--- src/rtl/ws2812_frame_driver.sv ---
// ws2812_frame_driver
//
// Reads one frame of LED_NUM 24-bit colour words from a synchronous colour
// RAM and serialises them MSB first onto a single-wire WS2812-style chain
// using NRZ pulse-width coding. After the last bit the line is held low for
// the latch gap, and then completion is reported on update_done.
//
// Ports:
//   CLK            system clock, also the RAM read clock
//   RST_N          asynchronous active-low reset
//   update_reqeust frame request from the producer, rising edge starts a frame
//   update_done    1 = idle / frame complete, 0 = frame in progress
//   ram_rdaddress  colour RAM read address
//   ram_q          colour RAM read data, valid RD_LATENCY cycles after address
//   LED_DOUT       serial data to the LED chain
//   ST             current FSM state (debug)
//
// Operating limits: 1 <= T0H < T1H < T_BIT and RD_LATENCY <= 24*T_BIT-2.
// The second limit guarantees that the prefetched word is captured before
// the last bit of the current pixel ends.

module ws2812_frame_driver #(
    parameter int LED_NUM      = 16,
    parameter int ADDR_BIT     = $clog2(LED_NUM) + 1,
    parameter int RD_LATENCY   = 2,
    parameter int T0H          = 20,
    parameter int T1H          = 40,
    parameter int T_BIT        = 62,
    parameter int RESET_CYCLES = 15000
) (
    input  logic                CLK,
    input  logic                RST_N,
    input  logic                update_reqeust,
    output logic                update_done,
    output logic [ADDR_BIT-1:0] ram_rdaddress,
    input  logic [23:0]         ram_q,
    output logic                LED_DOUT,
    output logic [2:0]          ST
);

    typedef enum logic [2:0] {
        IDLE   = 3'd0,
        FETCH0 = 3'd1,
        LOAD   = 3'd2,
        BIT    = 3'd3,
        GAP    = 3'd4,
        DONE   = 3'd5
    } state_t;

    // One shared wait counter covers both the first-word fetch and the gap.
    localparam int WAIT_MAX = (RESET_CYCLES > RD_LATENCY) ? RESET_CYCLES : RD_LATENCY;
    localparam int CNT_W    = $clog2(WAIT_MAX + 1);
    localparam int TMR_W    = $clog2(T_BIT + 1);
    localparam int PF_W     = $clog2(RD_LATENCY + 2);

    localparam logic [CNT_W-1:0]    FETCH_LAST = CNT_W'(RD_LATENCY - 1);
    localparam logic [CNT_W-1:0]    GAP_LAST   = CNT_W'(RESET_CYCLES - 1);
    localparam logic [TMR_W-1:0]    TMR_LAST   = TMR_W'(T_BIT - 1);
    localparam logic [TMR_W-1:0]    T0H_C      = TMR_W'(T0H);
    localparam logic [TMR_W-1:0]    T1H_C      = TMR_W'(T1H);
    localparam logic [ADDR_BIT-1:0] PIX_LAST   = ADDR_BIT'(LED_NUM - 1);
    localparam logic [ADDR_BIT-1:0] ONE_A      = ADDR_BIT'(1);
    localparam logic [ADDR_BIT-1:0] TWO_A      = ADDR_BIT'(2);
    // The RAM output is sampled one edge after it becomes valid, hence +1.
    localparam logic [PF_W-1:0]     PF_START   = PF_W'(RD_LATENCY + 1);

    state_t              state, state_n;
    logic                req_d;
    logic                start_q;
    logic [CNT_W-1:0]    wait_cnt, wait_cnt_n;
    logic [TMR_W-1:0]    bit_tmr, bit_tmr_n;
    logic [4:0]          bit_cnt, bit_cnt_n;
    logic [ADDR_BIT-1:0] pix_cnt, pix_cnt_n;
    logic [23:0]         shift_reg, shift_reg_n;
    logic [23:0]         next_word, next_word_n;
    logic [PF_W-1:0]     pf_cnt, pf_cnt_n;
    logic [ADDR_BIT-1:0] rdaddr_n;
    logic                led_n;
    logic                done_n;

    assign ST = state;

    // Request edge detector. The edge is registered into start_q and only
    // honoured while idle, so edges during a frame are dropped rather than
    // queued, and a request held high never produces a second edge.
    always_ff @(posedge CLK or negedge RST_N) begin
        if (!RST_N) begin
            req_d   <= 1'b0;
            start_q <= 1'b0;
        end else begin
            req_d   <= update_reqeust;
            start_q <= update_reqeust & ~req_d & (state == IDLE);
        end
    end

    // State and datapath registers. LED_DOUT and update_done are registered
    // from the next-state values so the line never glitches.
    always_ff @(posedge CLK or negedge RST_N) begin
        if (!RST_N) begin
            state         <= IDLE;
            wait_cnt      <= '0;
            bit_tmr       <= '0;
            bit_cnt       <= '0;
            pix_cnt       <= '0;
            shift_reg     <= '0;
            next_word     <= '0;
            pf_cnt        <= '0;
            ram_rdaddress <= '0;
            LED_DOUT      <= 1'b0;
            update_done   <= 1'b0;
        end else begin
            state         <= state_n;
            wait_cnt      <= wait_cnt_n;
            bit_tmr       <= bit_tmr_n;
            bit_cnt       <= bit_cnt_n;
            pix_cnt       <= pix_cnt_n;
            shift_reg     <= shift_reg_n;
            next_word     <= next_word_n;
            pf_cnt        <= pf_cnt_n;
            ram_rdaddress <= rdaddr_n;
            LED_DOUT      <= led_n;
            update_done   <= done_n;
        end
    end

    // Next-state and datapath logic.
    always_comb begin
        state_n     = state;
        wait_cnt_n  = wait_cnt;
        bit_tmr_n   = bit_tmr;
        bit_cnt_n   = bit_cnt;
        pix_cnt_n   = pix_cnt;
        shift_reg_n = shift_reg;
        next_word_n = next_word;
        pf_cnt_n    = pf_cnt;
        rdaddr_n    = ram_rdaddress;

        // Prefetch pipeline: runs alongside bit transmission and captures
        // the next pixel's word once the RAM output has settled.
        if (pf_cnt != '0) begin
            pf_cnt_n = pf_cnt - 1'b1;
            if (pf_cnt == PF_W'(1)) begin
                next_word_n = ram_q;
            end
        end

        case (state)
            IDLE: begin
                if (start_q) begin
                    state_n    = (RD_LATENCY == 0) ? LOAD : FETCH0;
                    rdaddr_n   = '0;
                    wait_cnt_n = '0;
                end
            end

            FETCH0: begin
                if (wait_cnt == FETCH_LAST) begin
                    state_n = LOAD;
                end else begin
                    wait_cnt_n = wait_cnt + 1'b1;
                end
            end

            LOAD: begin
                shift_reg_n = ram_q;
                pix_cnt_n   = '0;
                bit_cnt_n   = 5'd23;
                bit_tmr_n   = '0;
                state_n     = BIT;
                // The address for pixel 1 is presented as bit 23 of pixel 0
                // starts, leaving a whole pixel time for the read.
                if (LED_NUM > 1) begin
                    rdaddr_n = ONE_A;
                    pf_cnt_n = PF_START;
                end
            end

            BIT: begin
                if (bit_tmr == TMR_LAST) begin
                    bit_tmr_n = '0;
                    if (bit_cnt != 5'd0) begin
                        shift_reg_n = {shift_reg[22:0], 1'b0};
                        bit_cnt_n   = bit_cnt - 5'd1;
                    end else if (pix_cnt != PIX_LAST) begin
                        // Next pixel starts immediately, no gap cycle.
                        shift_reg_n = next_word;
                        pix_cnt_n   = pix_cnt + ONE_A;
                        bit_cnt_n   = 5'd23;
                        if ((pix_cnt + ONE_A) != PIX_LAST) begin
                            rdaddr_n = pix_cnt + TWO_A;
                            pf_cnt_n = PF_START;
                        end
                    end else begin
                        state_n    = GAP;
                        wait_cnt_n = '0;
                    end
                end else begin
                    bit_tmr_n = bit_tmr + 1'b1;
                end
            end

            GAP: begin
                if (wait_cnt == GAP_LAST) begin
                    state_n = DONE;
                end else begin
                    wait_cnt_n = wait_cnt + 1'b1;
                end
            end

            DONE: begin
                rdaddr_n = '0;
                state_n  = IDLE;
            end

            default: begin
                state_n = IDLE;
            end
        endcase

        led_n  = (state_n == BIT) &&
                 (bit_tmr_n < (shift_reg_n[23] ? T1H_C : T0H_C));
        done_n = (state_n == IDLE) || (state_n == DONE);
    end

endmodule

--- config.mk ---
export PLATFORM = ihp-sg13g2
export DESIGN_NAME = ws2812_frame_driver
export DESIGN_NICKNAME = d
export VERILOG_FILES = /design/src/rtl/ws2812_frame_driver.sv
export SDC_FILE = /design/constraint.sdc
export NUM_CORES = 1
export LEC_CHECK = 0
export BUFFER_PORTS_ARGS = -buffer_cell sg13g2_buf_4
export CORE_AREA = 18 18 141 144
export CTS_CLUSTER_SIZE = 8
export DETAILED_ROUTE_END_ITERATION = 8
export DIE_AREA = 0 0 159 162
export HOLD_SLACK_MARGIN = 0.02
export PLACE_DENSITY = 0.88
export SYNTH_ARGS = -nofsm -noshare
export SYNTH_HDL_FRONTEND = slang
export SYNTH_SLANG_ARGS = --single-unit
export TNS_END_PERCENT = 50
--- constraint.sdc ---
create_clock -name CLK -period 1.85 [get_ports CLK]
set_input_delay 0.185 -clock CLK [delete_from_list [all_inputs] [get_ports CLK]]
set_output_delay 0.185 -clock CLK [all_outputs]
set_load 0.02 [all_outputs]
# Word level (Yosys, flattened, before mapping)
# Index checks and enable logic that the tools add are counted.
# totals
latch_bits	0
elab_cells	101
ram_bits	0
romBits	0
regBits	92
out_inout_bits	10
inputBits	27
n_memories	0
# classes
bitwise	3
add_sub_neg	6
reduce_logical	14
n_div	0
multipliers	0
shift	0
n_eq_ne	22
n_mux	41
n_lt_le_gt_ge	1
# op_table
operator	count
two-way mux 14 bit	6
two-way mux 24 bit	3
case mux 14 bit (4 select lines)	1
two-way mux 5 bit	11
case mux 24 bit (2 select lines)	1
case mux 5 bit (2 select lines)	2
case mux 5 bit (4 select lines)	1
two-way mux 3 bit	6
inequality test 2 bit, second input constant	8
case mux 3 bit (5 select lines)	1
adder 14 x 1 -> 14 bit, second input constant	1
== test 14 x 1 -> 1 bit, second input constant	1
== test 14 bit, second input constant	1
two-way mux 6 bit	2
case mux 6 bit (2 select lines)	1
two-way mux 2 bit	5
inequality test 5 x 4 -> 1 bit, second input constant	2
== test 3 x 2 -> 1 bit, second input constant	3
== test 3 bit, second input constant	3
nonzero test 4 bit	2
AND reduction 7 bit	1
adder 6 x 1 -> 6 bit, second input constant	1
== test 6 bit, second input constant	1
logical NOT 3 bit	2
other kinds (19)	21

# Logic depth before layout (Yosys ltp)
# Gate-level depths: netlist (run 1).
# depth
ltp_word	8
ltp_mapped	11
depth_no_buf	6

# Worst setup path after synthesis (run 1)
# Ideal clock, no wire load.
# synth_path
kind	register to register
start	register bit_tmr[0]
end	register wait_cnt[5]
path_stages_with_launch	12
path_buffers	5
t_required_ns	1.722
setup_time_ns	0.128
arrival_time_ns	1.256
synth_period_minus_slack_ns	1.384
setup_slack_ns	0.466
cell_sequence	dfrbpq_1 -> buf_8 -> and4_1 -> buf_2 -> nand4_1 -> buf_4 -> o21ai_1 -> nand4_1 -> buf_4 -> or2_1 -> buf_8 -> o21ai_1
# synth_between
elab_chain_len	3
# synth_lines
item	line	text
start: declaration	71	logic [TMR_W-1:0] bit_tmr, bit_tmr_n;
start signal: assignment	114	bit_tmr <= bit_tmr_n;
== test 6 bit	179	if (bit_tmr == TMR_LAST) begin
inequality test 2 bit (no source line)	--	
AND reduction 7 bit (no source line)	--	
end signal: assignment	113	wait_cnt <= wait_cnt_n;
end: declaration	70	logic [CNT_W-1:0] wait_cnt, wait_cnt_n;
# Every way passes these cells.
# A chain may end at the register's enable or synchronous reset.

# Final worst setup path (run 1)
# layout_path
start	register bit_tmr[0]
end	register shift_reg[9]
# layout_between
elab_chain_len	3
# layout_lines
item	line	text
== test 6 bit	179	
inequality test 2 bit (no source line)	--	
AND reduction 3 bit (no source line)	--	
end signal: assignment	117	shift_reg <= shift_reg_n;
end: declaration	74	logic [23:0] shift_reg, shift_reg_n;
# Every way passes these cells.

==> impl_metrics.csv, run 1 <==
group,metric,value,unit
floorplan,initial_utilization,54.82,%
floorplan,die_x,159,um
drt,vias,3756,
logic_synthesis,synth_cells,484,
placement,port-buffer-count,36,
drt,drcViolationCount,0,
clock_tree,path_clk_slew,0.03,ns
global_routing,antenna_found_initial,0,
floorplan,dieArea,0.02576,mm2
global_routing,track_usage,7.572,%
clock_tree,cts_tree,"done",
power_and_ir_drop,peakVddDrop,17590,uV
finish,fin_util,60.95,%
finish,layout-drive-gt1-share,10.45,%
clock_tree,cts_max_level,4,
global_routing,grt-ovfl-total,0,
placement,preCtsSetupSlack,0.2122,ns
finish,fin_nets,580,
drt,postRouteWirelength,14.00,mm
timing,period_needed,1.706,ns
placement,dp_hpwl,10.51,mm
floorplan,coreArea,0.01527,mm2
logic_synthesis,syn-num-nets,511,
logic_synthesis,synth.distinct_cells,32,
timing,rsz0062_at_grt,"false",
logic_synthesis,yosys_warnings,1,
critical_path,worst-setup-path-type,"reg -> reg",
finish,n_antenna_cell,0,
clock_tree,clock-sinks,92,
timing,setup_viol,0,
timing,slew_headroom,84.68,%
finish,syn_to_final_growth,11.19,%
critical_path,crit_arrival,1.92,ns
timing,report.final.slew_viol_count,0,
placement,place_congestion,0.4708,
clock_tree,postCtsHoldBufs,1,
critical_path,cp.required,2.06,ns
job,cap_viol_max_count,0,
power_and_ir_drop,p_total,6.518,mW
timing,tightest_slew,0.3841,ns
timing,setup_slack,0.1437,ns
drt,firstDrtPassIters,5,
floorplan,pin_count,37,
floorplan,std_cell_rows,33,
drt,post_drt_via_cell_ratio,6.768,
clock_tree,clk_path_buf_depth,2,
critical_path,start_kind,"flip-flop",
timing,finClkSkew,0.002927,ns
logic_synthesis,syn_area_per_cell,17.29,um2
finish,final_cell_mix,"dfrbpq_1 (92), nand2_1 (62), buf_1 (52)",
finish,stdcell_count,555,
timing,finalHoldViolations,0,
global_routing,grt_pass1_wl,22.84,mm
drt,metal3_length,5.861,mm
timing,whs,0.04833,ns
status,status,"finished with violations",
drt,wl_metal2,7.399,mm
drt,routedWlPerCell,25.22,um
drt,drt_iter0_drc,250,
logic_synthesis,synth_seq_cells,92,
timing,post-route-period-util,92.23,%
global_routing,grt_pass1_vias,3723,
clock_tree,post-cts-setup-buffer-count,0,
placement,place_inst,533,
clock_tree,cts_resized,0,
critical_path,end_kind,"flip-flop",
finish,final_common_cell,"dfrbpq_1",
global_routing,grt_max_degree,17,
critical_path,worstPathMaxFanout,8,
power_and_ir_drop,power_density,700.4,mW/mm2
floorplan,dieHeight,162,um
logic_synthesis,syn-cell-area,0.008370,mm2
timing,drv_fanout,1,
hold_path,hp-class,"in -> reg",
clock_tree,cts_root_buf,"buf_4",
finish,design_area,0.009306,mm2
timing,final.setup.tns,0,ns
floorplan,nWellTaps,0,
placement,place_area,0.008876,mm2
logic_synthesis,synth-seq-area-share,53.86,%
timing,max_freq,586.1,MHz
power_and_ir_drop,p_leak,434.1,nW
clock_tree,numCtsBuffers,17,
drt,antenna_left,0,
drt,wl_metal4,736,um
clock_tree,clk_latency,0.33,ns
status,violations,"fanout limit",
-- synth_stat cells, drive strengths merged --
master,n,area share [%]
dfrbpq,92,54
nand2,64,5.6
o21ai,42,4.6
buf,39,4.7
a22oi,31,4.0
mux2,29,6.3
nand3,28,3.0
nor2,27,2.3
inv,21,1.4
nand2b,15,1.6
a21oi,13,1.4
nor3,13,1.6
nand4,12,1.6
nor2b,9,0.98
and2,8,0.87
nor4,7,1.0
a21o,6,0.91
and3,6,0.91
nand3b,6,0.91
or2,5,0.54
xnor2,3,0.52
a221oi,2,0.35
and4,2,0.35
or3,2,0.30
or4,1,0.17
xor2,1,0.17
-- critical path, stage by stage, from the launching register on --
cell,delay (ns)
dfrbpq_1,0.26
and4_1,0.25
nand4_1,0.21
buf_1,0.13
nor4_2,0.31
buf_1,0.26
nand2_1,0.12
nand3_1,0.05
-- layout make-up --
| class | instances | area, um2 |
|---|---|---|
| sequential | 92 | 4507 |
| inverter | 21 | 114.3 |
| fill | 746 | 5962 |
| clock inverter | 4 | 21.77 |
| multi-input combinational | 332 | 3355 |
| timing repair buffer | 89 | 916.3 |
| clock buffer | 17 | 391.9 |
-- final timing paths --
kind                                          start                        end  slack [ns]  depth (start not counted)
max                          bit_tmr[0]$_DFFE_PN0P_   shift_reg[9]$_DFFE_PN0P_        0.14                          7
min                                       ram_q[13]  next_word[13]$_DFFE_PN0P_        0.05                          2
max reg2reg                  bit_tmr[0]$_DFFE_PN0P_   shift_reg[9]$_DFFE_PN0P_        0.14                          7
min reg2reg                shift_reg[0]$_DFFE_PN0P_   shift_reg[0]$_DFFE_PN0P_        0.29                          2
max in group asynchronous                     RST_N        pf_cnt[1]$_DFF_PN0_        1.26                          3
min in group asynchronous                     RST_N      update_done$_DFF_PN0_        0.06                          1
-- where the power goes --
group,total [mW],switching [mW],internal [mW]
sequential,4.00,0.310,3.69
clock,1.13,0.473,0.658
combinational,1.39,0.724,0.667
total,6.52,1.51,5.01
-- metal layers --
metal   up-vias  share of wire, %  track usage, %
Metal3      140                42           11.23
Metal4        0               5.3         0.07158
Metal2     1723                53           20.19
Metal5        -                 0               0
Metal1     1893                 -               -
-- logic make-up after synthesis --
| logic type | after synthesis | synth area share [%] |
|---|---|---|
| AOI/OAI and AO/OA | 94 | 11.24 |
| xor gates and xnor gates | 4 | 0.6938 |
| buffers and inverters | 60 | 6.071 |
| DFF | 92 | 53.86 |
| muxes | 29 | 6.287 |
| and+or+nand+nor | 205 | 21.85 |
Note: power is estimated with default switching activity, not from simulation.
==> run 2: changes to the inputs <==
MAX_ROUTING_LAYER = Metal4   (was not set)
==> impl_metrics.csv, run 2 (synthesis results as in run 1) <==
group,metric,value,unit
status,status,"finished with violations",
status,violations,"fanout limit",
floorplan,std_cell_rows,33,
power_and_ir_drop,p_total,6.527,mW
power_and_ir_drop,p_leak,432.6,nW
global_routing,track_usage,10.58,%
timing,finalHoldViolations,0,
critical_path,r2r-start,"bit_tmr[0]$_DFFE_PN0P_",
floorplan,dieHeight,162,um
timing,slew_headroom,84.75,%
timing,whs,0.04774,ns
timing,setup_viol,0,
drt,firstDrtPassIters,4,
drt,drt_iter0_drc,238,
hold_path,hp-class,"in -> reg",
job,cap_viol_max_count,0,
drt,routedWlPerCell,25.44,um
clock_tree,path_clk_slew,0.03,ns
timing,post-route-period-util,92.41,%
critical_path,worst-setup-path-type,"reg -> reg",
placement,dp_hpwl,10.51,mm
power_and_ir_drop,power_density,697.6,mW/mm2
placement,place_area,0.008876,mm2
finish,final_cell_mix,"dfrbpq_1 (92), nand2_1 (62), buf_1 (52)",
clock_tree,cts_root_buf,"buf_4",
global_routing,antenna_found_initial,0,
critical_path,cp-startpoint,"bit_tmr[0]$_DFFE_PN0P_",
finish,layout-drive-gt1-share,10.39,%
drt,drcViolationCount,0,
placement,preCtsSetupSlack,0.2122,ns
clock_tree,cts_max_level,4,
finish,multi_input_area,0.003355,mm2
timing,max_freq,585.0,MHz
global_routing,grt_pass1_wl,22.92,mm
critical_path,cp.required,2.06,ns
global_routing,grt_pass1_vias,3729,
finish,design_area,0.009355,mm2
drt,post_drt_via_cell_ratio,6.774,
placement,port-buffer-count,36,
drt,antenna_left,0,
finish,fin_util,61.27,%
finish,syn_to_final_growth,11.77,%
clock_tree,clock-sinks,92,
finish,final_common_cell,"dfrbpq_1",
finish,n_fill_cell,740,
timing,setup_slack,0.1405,ns
timing,period_needed,1.710,ns
clock_tree,cts_tree,"done",
finish,stdcell_count,558,
floorplan,initial_utilization,54.82,%
critical_path,start_kind,"flip-flop",
drt,vias,3780,
floorplan,pin_count,37,
global_routing,grt_max_degree,17,
finish,fin_nets,583,
floorplan,coreArea,0.01527,mm2
timing,report.final.slew_viol_count,0,
global_routing,grt-ovfl-total,0,
hold_path,worstHoldStart,"ram_q[13]",
placement,place_inst,533,
timing,finClkSkew,0.003571,ns
floorplan,die_x,159,um
timing,drv_fanout,1,
clock_tree,clk_latency,0.33,ns
clock_tree,numCtsBuffers,17,
placement,place_congestion,0.5790,
power_and_ir_drop,peakVddDrop,17610,uV
critical_path,crit_arrival,1.92,ns
finish,n_antenna_cell,0,
timing,tightest_slew,0.3824,ns
finish,regArea,0.004507,mm2
clock_tree,clk_path_buf_depth,2,
floorplan,nWellTaps,0,
clock_tree,cts_resized,0,
timing,rsz0062_at_grt,"false",
critical_path,end_kind,"flip-flop",
critical_path,worstPathMaxFanout,8,
timing,final.setup.tns,0,ns
floorplan,dieArea,0.02576,mm2
drt,postRouteWirelength,14.20,mm
run 2: area by class of cell:
class                           instances  area share [%]
Clock buffer                           17           4.189
Clock inverter                          4          0.2327
Inverter                               21           1.222
Multi-Input combinational cell        332           35.86
Sequential cell                        92           48.18
Timing Repair Buffer                   92           10.32
run 2: timing repair:
item                                   in CTS  in global routing
hold buffers                                1                  3
setup buffers                               0                  0
endpoints found under the hold margin       2                  3
run 2: report_power, final:
group | internal [mW] | switching, mW
Sequential | 3.69 | 0.313
Combinational | 0.670 | 0.725
Clock | 0.658 | 0.473
Total | 5.01 | 1.51
run 2: routing by layer:
metal	wire (um)	GRT usage, %	vias to the layer above
Metal3	5901	11.21	129
Metal2	7693	20.24	1751
Metal1	-	-	1900
Metal5	0	-	-
Metal4	600	0.07158	0
run 2: final timing paths:
kind,to,slack (ns),depth (start not counted)
setup / recovery,shift_reg[9]$_DFFE_PN0P_,0.14,7
hold / removal,next_word[13]$_DFFE_PN0P_,0.05,2
setup reg to reg,shift_reg[9]$_DFFE_PN0P_,0.14,7
hold reg to reg,shift_reg[0]$_DFFE_PN0P_,0.29,2
max in group asynchronous,shift_reg[6]$_DFFE_PN0P_,1.26,3
min in group asynchronous,update_done$_DFF_PN0_,0.06,1
run 2: critical path: stages (launching register included):
cell and delay (ns):
dfrbpq_1 0.26, and4_1 0.25, nand4_1 0.21, buf_1 0.13, nor4_2 0.31, buf_1 0.26
nand2_1 0.12, nand3_1 0.05
==> run 3: changes to the inputs <==
CORE_AREA = 18 18 156 159   (was 18 18 141 144)
CTS_BUF_LIST = sg13g2_buf_4   (was not set)
DIE_AREA = 0 0 174 177   (was 0 0 159 162)
PLACE_DENSITY = 0.74   (was 0.88)
SLEW_MARGIN = 20   (was not set)
==> impl_metrics.csv, run 3 (synthesis results as in run 1) <==
group,metric,value,unit
status,status,"finished with violations",
status,violations,"fanout limit",
timing,period_needed,1.734,ns
timing,tightest_slew,0.5452,ns
drt,postRouteWirelength,14.50,mm
job,cap_viol_max_count,0,
critical_path,crit_path_cell_trace,"and4_1, nand4_1, o21ai_1, nand4_1, buf_2, buf_2, buf_1, o21ai_1, o21ai_1",
floorplan,pin_count,37,
timing,finClkSkew,0.007449,ns
timing,rsz0062_at_grt,"false",
timing,post-route-period-util,93.71,%
placement,port-buffer-count,36,
finish,layout-drive-gt1-share,12.16,%
drt,routedWlPerCell,25.93,um
global_routing,track_usage,9.233,%
power_and_ir_drop,peakVddDrop,11040,uV
critical_path,cp_common_cell,"o21ai_1",
clock_tree,numCtsBuffers,17,
clock_tree,path_clk_slew,0.05,ns
timing,slew_headroom,78.26,%
critical_path,r2r-start,"bit_tmr[0]$_DFFE_PN0P_",
timing,report.final.slew_viol_count,0,
drt,drt_iter0_drc,204,
floorplan,coreArea,0.01927,mm2
critical_path,worst-setup-path-type,"reg -> reg",
finish,fin_nets,584,
global_routing,grt_pass1_wl,23.85,mm
critical_path,crit_arrival,1.90,ns
placement,place_congestion,0.6048,
drt,firstDrtPassIters,5,
finish,final_common_cell,"dfrbpq_1",
hold_path,hp-class,"in -> reg",
power_and_ir_drop,p_sw,1.465,mW
clock_tree,clk_latency,0.29,ns
global_routing,antenna_found_initial,0,
global_routing,grt-ovfl-total,0,
finish,final_cell_mix,"dfrbpq_1 (92), nand2_1 (62), buf_4 (53)",
power_and_ir_drop,p_leak,676.5,nW
floorplan,initial_utilization,43.44,%
clock_tree,clk_path_buf_depth,2,
floorplan,dieArea,0.03080,mm2
clock_tree,cts_root_buf,"buf_4",
timing,setup_slack,0.1163,ns
power_and_ir_drop,seq_power_share,64.6,%
finish,syn_to_final_growth,10.36,%
timing,max_freq,576.8,MHz
power_and_ir_drop,swShare,23.77,%
power_and_ir_drop,p_total,6.162,mW
critical_path,reg2reg_slack,0.12,ns
floorplan,nWellTaps,0,
floorplan,die_x,174,um
critical_path,cp-startpoint,"bit_tmr[0]$_DFFE_PN0P_",
critical_path,max_stage_delay,0.26,ns
timing,whs,0.08630,ns
power_and_ir_drop,power.internal,4.697,mW
power_and_ir_drop,combPwrFrac,22.7,%
timing,finalHoldViolations,0,
timing,final.setup.tns,0,ns
global_routing,grt_max_degree,17,
clock_tree,clock-sinks,92,
placement,dp_hpwl,10.94,mm
drt,antenna_left,0,
power_and_ir_drop,p_clk_share,12.7,%
clock_tree,cts_tree,"done",
drt,drcViolationCount,0,
timing,drv_fanout,1,
placement,preCtsSetupSlack,0.1288,ns
hold_path,worstHoldStart,"ram_q[23]",
finish,n_antenna_cell,0,
critical_path,crit_path_top_delay_cell,"dfrbpq_1",
critical_path,worstPathMaxFanout,8,
power_and_ir_drop,power_density,667.1,mW/mm2
critical_path,end_kind,"flip-flop",
clock_tree,cts_max_level,4,
floorplan,dieHeight,177,um
drt,vias,3717,
drt,post_drt_via_cell_ratio,6.649,
timing,setup_viol,0,
critical_path,start_kind,"flip-flop",
floorplan,std_cell_rows,37,
finish,fin_util,47.94,%
critical_path,cp.required,2.01,ns
global_routing,grt_pass1_vias,3849,
==> run 3: cell count changes in the layout (fill, tap and decap cells not counted) <==
| cell | change |
|---|---|
| buf_1 | -6 |
| dlygate4sd3_1 | -3 |
| buf_8 | -14 |
| buf_4 | +16 |
| buf_2 | +8 |
==> run 3: worst max-delay path: cells and delay by family (launching register included) <==
family,cells,cell delay [ns]
AND/OR/NAND/NOR,3,0.59
buffers and inverters,3,0.40
AO/OA/AOI/OAI,3,0.36
flip-flops,1,0.26
==> run 3: area by class of cell <==
cell class                 instances  area [um2]
multi-input combinational        332        3355
fill                            1108       10030
inverter                          21       114.3
clock inverter                     4       21.77
timing repair buffer              93       992.5
sequential                        92        4507
clock buffer                      17       246.8
==> run 3: metal layers <==
layer   up-vias  routed length [um]  track usage, %
Metal3       73                6611           10.40
Metal5        -                   0               -
Metal4        0                 335         0.05978
Metal2     1739                7550           16.84
Metal1     1905                   -               -
==> run 3: path summary, 6_finish.rpt <==
check                                             to  depth (start not counted)
max                          wait_cnt[3]$_DFFE_PN0P_                          9
min                        next_word[23]$_DFFE_PN0P_                          2
max reg2reg                  wait_cnt[3]$_DFFE_PN0P_                          9
min reg2reg                 shift_reg[0]$_DFFE_PN0P_                          2
max in group asynchronous   next_word[0]$_DFFE_PN0P_                          4
min in group asynchronous    wait_cnt[8]$_DFFE_PN0P_                          1
==> run 3: what timing repair did <==
| action | CTS | global route |
|---|---|---|
| hold buffers | 1 | 0 |
| setup buffers | 0 | 1 |
| setup endpoints to repair | 0 | 8 |
| gates resized for setup | 0 | 1 |
| hold endpoints to repair | 1 | 0 |
==> run 3: power by group through the flow <==
| stage | logic [mW] | clock network, mW | registers (mW) |
|---|---|---|---|
| after floorplan | 1.06 | 0 | 3.92 |
| after global routing | 1.57 | 0.881 | 4.03 |
| after CTS | 1.41 | 0.807 | 3.98 |
| after detailed placement | 1.39 | 0 | 4.02 |
| final | 1.40 | 0.782 | 3.98 |
| after global placement | 1.34 | 0 | 3.99 |
==> run 3: through the flow <==
stage	cells	instance area, um2
after floorplan	484	8370
after detailed placement	536	8943
after global routing	559	9237
after global placement	535	8936
final	559	9237
after CTS	558	9228
